### config.mk
export PLATFORM = asap7
export DESIGN_NAME = machine_host_ctrl
export DESIGN_NICKNAME = d
export VERILOG_FILES = /design/src/rtl/machine_host_ctrl.sv
export SDC_FILE = /design/constraint.sdc
export NUM_CORES = 1
export LEC_CHECK = 0
export CAP_MARGIN = 20
export CELL_PAD_IN_SITES_DETAIL_PLACEMENT = 1
export CELL_PAD_IN_SITES_GLOBAL_PLACEMENT = 1
export CORE_ASPECT_RATIO = 0.9
export CORE_MARGIN = 1
export CORE_UTILIZATION = 49
export CORNER = BC
export CTS_CLUSTER_SIZE = 30
export DETAILED_ROUTE_END_ITERATION = 10
export DONT_BUFFER_PORTS = 1
export PLACE_DENSITY_LB_ADDON = 0.1
export SKIP_CTS_REPAIR_TIMING = 1
export SLEW_MARGIN = 20
export SYNTH_ARGS = -nofsm -noshare
export SYNTH_HDL_FRONTEND = slang
export SYNTH_SLANG_ARGS = --single-unit
### constraint.sdc
# times in ps, capacitances in fF
create_clock -name clk -period 301 [get_ports clk]
set_clock_uncertainty 5 [all_clocks]
set_input_delay 0 -clock clk [delete_from_list [all_inputs] [get_ports clk]]
set_output_delay 0 -clock clk [all_outputs]
set_load 2 [all_outputs]
### src/rtl/machine_host_ctrl.sv
`default_nettype none
// ============================================================================
// Module  : machine_host_ctrl
// Brief   : Host sequencer: streams an image into the machine core, runs it,
//           and streams the downscaled result back out.
// Revision: 1.0
// ============================================================================
module machine_host_ctrl #(
    parameter int IMG_W  = 256,
    parameter int OUT_W  = 128,
    parameter int RD_LAT = 2
) (
    input  logic        clk,
    input  logic        rst,
    input  logic        start,
    input  logic [7:0]  in_data,
    input  logic        in_valid,
    output logic        in_ready,
    output logic [7:0]  out_data,
    output logic        out_valid,
    input  logic        out_ready,
    output logic        busy,
    output logic        done,
    output logic [1:0]  m_status,
    output logic [15:0] m_addr,
    output logic [7:0]  m_data,
    input  logic        m_end_process,
    input  logic [7:0]  m_out
);

    localparam logic [15:0] c_LOAD_LAST = 16'(IMG_W * IMG_W - 1);
    localparam logic [15:0] c_READ_LAST = 16'(OUT_W * OUT_W - 1);
    localparam logic [7:0]  c_WAIT_INIT = 8'(RD_LAT - 1);

    localparam logic [1:0] c_MS_IDLE = 2'b00;
    localparam logic [1:0] c_MS_LOAD = 2'b10;
    localparam logic [1:0] c_MS_PROC = 2'b01;
    localparam logic [1:0] c_MS_READ = 2'b11;

    typedef enum logic [2:0] {
        S_IDLE    = 3'd0,
        S_LOAD    = 3'd1,
        S_FLUSH   = 3'd2,
        S_PROC    = 3'd3,
        S_RD_ADDR = 3'd4,
        S_RD_WAIT = 3'd5,
        S_RD_OUT  = 3'd6,
        S_FIN     = 3'd7
    } state_t;

    state_t      r_state;
    logic [15:0] r_cnt;
    logic [7:0]  r_wait;

    logic w_in_hs;
    logic w_out_hs;

    assign w_in_hs  = in_valid & in_ready;
    assign w_out_hs = out_valid & out_ready;

    always_ff @(posedge clk) begin
        if (rst) begin
            r_state   <= S_IDLE;
            r_cnt     <= '0;
            r_wait    <= '0;
            in_ready  <= 1'b0;
            out_data  <= '0;
            out_valid <= 1'b0;
            busy      <= 1'b0;
            done      <= 1'b0;
            m_status  <= c_MS_IDLE;
            m_addr    <= '0;
            m_data    <= '0;
        end else begin
            case (r_state)
                S_IDLE: begin
                    done <= 1'b0;
                    if (start) begin
                        r_cnt    <= '0;
                        m_status <= c_MS_LOAD;
                        in_ready <= 1'b1;
                        busy     <= 1'b1;
                        r_state  <= S_LOAD;
                    end
                end
                S_LOAD: begin
                    if (w_in_hs) begin
                        m_addr <= r_cnt;
                        m_data <= in_data;
                        r_cnt  <= r_cnt + 16'd1;
                        if (r_cnt == c_LOAD_LAST) begin
                            in_ready <= 1'b0;
                            r_state  <= S_FLUSH;
                        end
                    end
                end
                // Status stays at load for one more edge so the core commits the last byte.
                S_FLUSH: begin
                    m_status <= c_MS_PROC;
                    r_state  <= S_PROC;
                end
                S_PROC: begin
                    if (m_end_process) begin
                        m_status <= c_MS_READ;
                        r_cnt    <= '0;
                        r_state  <= S_RD_ADDR;
                    end
                end
                S_RD_ADDR: begin
                    m_addr  <= r_cnt;
                    r_wait  <= c_WAIT_INIT;
                    r_state <= S_RD_WAIT;
                end
                S_RD_WAIT: begin
                    if (r_wait == 8'd0) begin
                        out_data  <= m_out;
                        out_valid <= 1'b1;
                        r_state   <= S_RD_OUT;
                    end else begin
                        r_wait <= r_wait - 8'd1;
                    end
                end
                S_RD_OUT: begin
                    if (w_out_hs) begin
                        out_valid <= 1'b0;
                        if (r_cnt == c_READ_LAST) begin
                            done    <= 1'b1;
                            r_state <= S_FIN;
                        end else begin
                            r_cnt   <= r_cnt + 16'd1;
                            r_state <= S_RD_ADDR;
                        end
                    end
                end
                S_FIN: begin
                    done      <= 1'b0;
                    out_valid <= 1'b0;
                    busy      <= 1'b0;
                    m_status  <= c_MS_IDLE;
                    r_state   <= S_IDLE;
                end
                default: r_state <= S_IDLE;
            endcase
        end
    end

endmodule
`default_nettype wire

Word level (Yosys, flattened, before mapping)
Cells that the tools add are included.
{ "word_totals": {"ff_bits": 65, "input_bits": 22, "output_inout_bits": 38} }
{ "op_classes": {"add_sub_neg": 2, "eq_ne": 18, "n_mux": 32, "bitwise": 2, "n_reduce_logical": 22} }
{ "op_table": {"columns": ["operator", "count"], "rows": [
  ["$mux W16", 6],
  ["$pmux W16 S4", 1],
  ["$pmux W16 S2", 1],
  ["$pmux W3 S8", 1],
  ["$mux W3", 6],
  ["$ne A2 B2 Y1 const B", 9],
  ["$add A16 B1 Y16 const B", 1],
  ["$eq A16 B14 Y1 const B", 1],
  ["$eq A16 B16 Y1 const B", 1],
  ["$pmux W8 S2", 1],
  ["$eq A3 B3 Y1 const B", 4],
  ["$reduce_and A6 Y1", 2],
  ["$reduce_and A2 Y1", 5],
  ["$reduce_bool A2 Y1", 5],
  ["$reduce_and A3 Y1", 3],
  ["$logic_not A8 Y1", 1],
  ["$mux W8", 1],
  ["$pmux W2 S4", 1],
  ["$reduce_bool A4 Y1", 2],
  ["$sub A8 B1 Y8 const B", 1],
  ["$mux W1", 7],
  ["$eq A3 B2 Y1 const B", 2],
  ["$mux W2", 3],
  ["$pmux W1 S2", 3],
  ["7 further kinds", 8]
]} }

Depth between registers and ports, before layout
Gate-level depths: netlist of the first run.
{ "depth": {"ltp_word": 4, "depth_mapped": 9, "mapped_depth_nobuf": 6} }

Worst setup path after synthesis of the first run
OpenSTA, ideal clock, no wires.
{ "synth_path": {"path_kind": "register -> register", "startpoint": "reg r_state[1]", "endpoint": "reg r_cnt[13]", "setup_time_ps": 15.4, "t_arrival_ps": 213.0, "path_slack_ps": 67.6, "path_stages_with_launch": 10, "path_buffers": 3, "period_less_slack_ps": 233.4, "path_cell_list": "DFFHQNx1 -> BUFx6f -> NOR2x2 -> AO32x1 -> AO221x1 -> OR3x2 -> BUFx6f -> AOI21x1 -> BUFx6f -> AO32x1"} }
{ "synth_via": {"elab_chain_len": 3} }
{ "synth_lines": {"columns": ["item", "line_no", "source"], "rows": [
  ["from (decl)", "51", "state_t r_state;"],
  ["from (signal assigned)", "63", "r_state <= S_IDLE;"],
  ["from (signal assigned)", "83", "r_state <= S_LOAD;"],
  ["from (signal assigned)", "93", "r_state <= S_FLUSH;"],
  ["$eq A3 B3 Y1 (tied with other cells)", "75", "case (r_state)"],
  ["$reduce_bool A4 Y1 (no source line) / $ne A2 B2 Y1 (equally long branches)", null, null],
  ["$reduce_and A6 Y1 (no source line)", null, null],
  ["to (signal assigned)", "90", "r_cnt <= r_cnt + 16'd1;"],
  ["to (signal assigned)", "130", "r_cnt <= r_cnt + 16'd1;"],
  ["to (decl)", "52", "logic [15:0] r_cnt;"]
]} }
Several ways; a longest one is shown, not always the timed one.
A chain may end at the register's enable or synchronous reset.

Worst setup path after layout of the first run
{ "layout_path": {"startpoint": "reg r_state[1]", "endpoint": "reg r_cnt[3]"} }
Same word-level chain as after synthesis.

==> run_results.csv, run 1 <==
group,metric,value,unit
finish,fin_util,59.5,%
drt,num_vias,3600,
die,pin_count,60,
timing,max_freq,3690,MHz
timing,rsz0062_at_grt,"no",
run,cap_violations,0,
min_path,hold_path.startpoint,"start",
clock_tree,clock_latency,46,ps
timing,hold_viol_final,0,
status,status,"finished clean",
grt,grt_pass1_vias,3158,
finish,layout_common_cells,"BUFx2 (88), INVx1 (69), DFFHQNx1 (65)",
worst_setup_path,cp.required,330,ps
drt,drc,0,
min_path,worstHoldPathType,"in -> reg",
clock_tree,cts_tree,"done",
power,power,1.03,mW
grt,grt_pass1_wl,1490,um
finish,layout-area-overhead-vs-synth,16.9,%
worst_setup_path,rr_endpoint,"r_cnt[3]",
placement,place_ws,31.5,ps
synthesis,ys_ff_latch,65,
power,sw_frac_of_total,35.2,%
synthesis,syn_inst,379,
synthesis,yosysWarningCount,1,
clock_tree,clock_sinks,65,
finish,drive_gt1_share,36.4,%
clock_tree,cts.htree.levels,3,
power,comb_power_share,40.1,%
die,die-area,137,um2
power,vdd_drop_max,5.98,mV
grt,grt_max_degree,41,
placement,place_area,46.8,um2
worst_setup_path,r2r-start,"r_state[1]",
finish,final_common_cell,"BUFx2",
min_path,hold_end,"in_ready",
finish,design_area,53.8,um2
finish,fillers,720,
die,row_count,33,
clock_tree,cts_root_buffer,"BUFx2",
timing,setup_violations,0,
drt,post_drt_wl_per_cell,2.07,um
timing,maxSlewHeadroom,62.2,%
timing,finalSetupTns,0,ps
die,die-height,11.2,um
drt,drtIter0Drc,93,
worst_setup_path,startpoint_type,"flip-flop",
timing,slew_viol_final,0,
synthesis,synth_nets,401,
worst_setup_path,crit_type,"reg -> reg",
power,p_sw,363,uW
timing,fin_ws,30.0,ps
timing,tightest_slew,121,ps
timing,post-route-min-period,271,ps
worst_setup_path,crit_fanout,11,
grt,grt_usage,8.30,%
finish,final_cells,522,
synthesis,synth_area,46.0,um2
timing,holdWs,3.03,ps
timing,finalCritPeriodShare,90.0,%
synthesis,synth.distinct_cells,30,
placement,io_buffers,0,
placement,dpl.hpwl,628,um
power,clock_power_share,19.4,%
drt,ant_nets,0,
worst_setup_path,ff2ff_setup_slack,30,ps
die,start_util,50.9,%
power,intPower,668,uW
clock_tree,clkTransAtPathRegs,23,ps
finish,n_antenna_cell,0,
placement,placed_cells,429,
worst_setup_path,worstSetupEndpointType,"flip-flop",
clock_tree,cts_buffer_depth,2,
placement,gp_congestion,0.538,
synthesis,yosysSeqAreaShare,41.2,%
die,coreArea,90.5,um2
drt,wl,1080,um
power,cellPowerDensity,19200,nW/um2
power,pwr-share-seq,40.5,%
finish,final_nets,475,
power,p_leak,34.6,nW
worst_setup_path,r2r_cells,7,
drt,vias_per_cell,6.90,
synthesis,avgSynthCellArea,0.121,um2
worst_setup_path,cp.arrival,300,ps
grt,overflow,0,
drt,firstDrtPassIters,4,
die,fp.dieW,12.2,um
min_path,hold_path_depth,5,
clock_tree,cts_buffers,9,
==> layer usage <==
metal,vias up,GRT usage (%),routed length (um)
M1,1447,-,-
M2,1926,19.4,434
M3,198,15.5,496
M4,29,3.27,119
M5,0,2.43,33
M6,0,0,0
M7,-,0,0
==> critical path: stages, from the launching register on <==
cell      delay (ps)
DFFHQNx1          68
AND3x1            27
AO32x1            28
AO221x1           29
OR3x2             37
BUFx3             26
OR3x1             24
AOI211x1          10
==> kinds of logic after synthesis <==
logic type / Yosys count / synth area share (%)
simple gates: 105 / 21.0
compound gates: 114 / 26.6
xor+xnor: 1 / 0.348
buf+inv: 94 / 11.0
flops: 65 / 41.2
==> synthesized netlist by cell type <==
cell type | instances | area, um2
OR4x2 | 1 | 0.117
AND5x1 | 1 | 0.117
OR4x1 | 4 | 0.408
AND2x2 | 6 | 0.525
XNOR2x2 | 1 | 0.160
OR5x2 | 1 | 0.131
BUFx2 | 19 | 1.39
AND3x1 | 19 | 1.66
NOR2x2 | 2 | 0.292
AOI211x1 | 3 | 0.525
OR3x2 | 2 | 0.204
AO221x1 | 2 | 0.292
OA211x2 | 32 | 3.73
AO21x1 | 40 | 3.50
BUFx6f | 3 | 0.437
AO32x1 | 16 | 1.87
AO22x1 | 1 | 0.131
AND4x1 | 4 | 0.408
NOR2x1 | 10 | 0.875
OR3x1 | 20 | 1.75
NAND2x1 | 24 | 2.10
OA21x2 | 10 | 1.02
INVx2 | 2 | 0.117
INVx1 | 69 | 3.02
DFFHQNx1 | 65 | 19.0
NAND3x1 | 1 | 0.160
OR5x1 | 1 | 0.117
AOI21x1 | 10 | 1.17
OR2x2 | 9 | 0.787
BUFx3 | 1 | 0.0875
==> worst max path at each step <==
stage	startpoint	end	slack, ps	depth (start not counted)
after floorplan	r_state[1]	r_cnt[13]	68	9
after global placement	r_state[1]	r_cnt[13]	36	6
after detailed placement	r_state[1]	r_cnt[13]	32	6
after CTS	r_state[1]	r_cnt[13]	32	6
after global routing	r_state[1]	r_cnt[13]	23	6
final	r_state[1]	r_cnt[3]	30	7
==> power groups by stage <==
stage	combinational (mW)	sequential, mW	clock, mW
3_5_place_dp	0.379	0.432	0
6_report	0.414	0.418	0.200
2_1_floorplan	0.373	0.424	0
5_1_grt	0.434	0.421	0.210
3_3_place_gp	0.376	0.431	0
4_1_cts	0.380	0.418	0.200
==> state kept, by name (all words and copies together) (netlist names) <==
name and cells:
m_status 2, r_wait 8, out_data 8, done 1
in_ready 1, m_data 8, r_cnt 16, m_addr 16
r_state 3, out_valid 1, busy 1
==> final cells by class <==
| type | instances | area, um2 | area share, % |
|---|---|---|---|
| flip-flops and latches | 65 | 19.0 | 35.2 |
| inverters | 71 | 3.13 | 5.82 |
| clock inverters | 2 | 0.146 | 0.271 |
| well taps | 66 | 1.92 | 3.58 |
| clock buffers | 12 | 1.12 | 2.09 |
| multi-input cells | 220 | 22.0 | 41.0 |
| repair buffers | 86 | 6.49 | 12.1 |
No activity file was read; power rests on OpenSTA's default activity.
==> run 2, diff against run 1 <==
- CORE_UTILIZATION: 49 -> 44
- clock period: 301 -> 240 ps (I/O delays scaled with it)
==> run_results.csv, run 2 (synthesis gave the netlist of run 1 again) <==
group,metric,value,unit
status,status,"finished clean",
placement,place_area,48.4,um2
clock_tree,cts_root_buffer,"BUFx4",
power,p_leak,37.4,nW
placement,placed_cells,449,
power,clock_power_share,24.9,%
drt,wl,1080,um
timing,rsz0062_at_grt,"no",
finish,design_area,56.3,um2
finish,layout-area-overhead-vs-synth,22.3,%
finish,final_cells,545,
die,start_util,45.3,%
finish,final_common_cell,"BUFx2",
worst_setup_path,r2r_cells,6,
timing,hold_viol_final,0,
worst_setup_path,r2r-start,"r_state[1]",
clock_tree,cts.htree.levels,3,
power,cellPowerDensity,25800,nW/um2
placement,io_buffers,0,
placement,gp_congestion,0.541,
die,pin_count,60,
finish,layout_common_cells,"BUFx2 (80), INVx1 (69), DFFHQNx1 (65)",
power,power,1.45,mW
finish,reg_top3,"m_addr (16), r_cnt (16)",
clock_tree,cts_buffer_depth,2,
timing,post-route-min-period,234,ps
die,die-area,150,um2
worst_setup_path,endpoint,"r_cnt[13]",
grt,grt_max_degree,31,
worst_setup_path,startpoint_type,"flip-flop",
timing,maxSlewHeadroom,73.9,%
power,vdd_drop_max,9.20,mV
clock_tree,cts_tree,"done",
worst_setup_path,worstSetupEndpointType,"flip-flop",
finish,fillers,765,
worst_setup_path,ff2ff_setup_slack,6,ps
finish,n_antenna_cell,0,
drt,drtIter0Drc,63,
grt,grt_pass1_wl,1530,um
clock_tree,clock_sinks,65,
timing,finalCritPeriodShare,97.3,%
die,row_count,35,
drt,drc,0,
timing,slew_viol_final,0,
worst_setup_path,cp.required,274,ps
die,die-height,11.7,um
run,cap_violations,0,
worst_setup_path,crit_type,"reg -> reg",
worst_setup_path,crit_fanout,14,
grt,overflow,0,
grt,use_m4,2.97,%
timing,finalSetupTns,0,ps
worst_setup_path,rr_endpoint,"r_cnt[13]",
timing,tightest_slew,83.6,ps
power,pwr-share-seq,35.9,%
min_path,worstHoldPathType,"in -> reg",
grt,grt_usage,7.83,%
grt,grt_pass1_vias,3169,
clock_tree,clock_latency,47,ps
drt,post_drt_wl_per_cell,1.97,um
power,p_sw,483,uW
drt,ant_nets,0,
grt,use_m3,14.2,%
drt,num_vias,3674,
timing,setup_violations,0,
placement,dpl.hpwl,662,um
finish,final_nets,492,
min_path,hold_path_depth,5,
finish,drive_gt1_share,38.9,%
drt,vias_per_cell,6.74,
worst_setup_path,cp.arrival,267,ps
clock_tree,clkTransAtPathRegs,18,ps
drt,firstDrtPassIters,4,
worst_setup_path,crit_start,"r_state[1]",
power,comb_power_share,39.2,%
timing,max_freq,4280,MHz
die,coreArea,102,um2
grt,grt_most_used_layer,"M2",
die,fp.dieW,12.8,um
clock_tree,cts_buffers,9,
grt,gr-usage-m2,19.2,%
power,intPower,968,uW
power,sw_frac_of_total,33.3,%
run 2: through the flow:
stage / hold WS, ps / util [%] / worst slack (ps)
final: 1.56 / 55.5 / 6.43
after global routing: -0.782 / 55.5 / 0.534
after CTS: -59.3 / 49.7 / 8.12
after detailed placement: -7.32 / 47.7 / 6.25
after global placement: -7.41 / 47.7 / 8.38
after floorplan: 0.197 / - / 6.61
run 2: power groups by stage:
| stage | Clock, mW | Combinational [mW] | Sequential (mW) |
|---|---|---|---|
| 2_1_floorplan | 0 | 0.467 | 0.532 |
| 3_3_place_gp | 0 | 0.526 | 0.537 |
| 3_5_place_dp | 0 | 0.528 | 0.537 |
| 4_1_cts | 0.368 | 0.531 | 0.521 |
| 5_1_grt | 0.378 | 0.597 | 0.524 |
| 6_report | 0.361 | 0.569 | 0.521 |
run 2: worst min-delay path by stage:
stage / start / to / slack (ps)
after CTS: rst / r_wait[5] / -59
after floorplan: start / in_ready / 0.2
after global routing: m_end_process / m_status[1] / -0.8
final: m_end_process / m_status[1] / 2
after global placement: rst / r_state[1] / -7
after detailed placement: rst / out_valid / -7
run 2: critical path, stage by stage, from the launching register on:
cell	delay, ps
DFFHQNx1	54
AND3x1	23
AO32x1	25
AO221x1	26
OR3x2	29
AOI21x1	34
AO32x1	28
run 2: layout make-up:
cell class	count	area [um2]	share of cell area, %
Timing Repair Buffer	103	8.08	14.3
Clock buffer	12	1.71	3.03
Sequential cell	65	19.0	33.7
Multi-Input combinational cell	220	22.0	39.1
Clock inverter	4	0.365	0.647
Tap cell	70	2.04	3.62
Inverter	71	3.13	5.57
run 2: metal layers:
layer  vias up  routed length, um  part of all wire (%)
M5           0                 27                   2.5
M6           0                  0                     0
M3         182                509                    47
M2        1980                439                    41
M4          29                 98                   9.1
M1        1483                  -                     -
M7           -                  0                     0
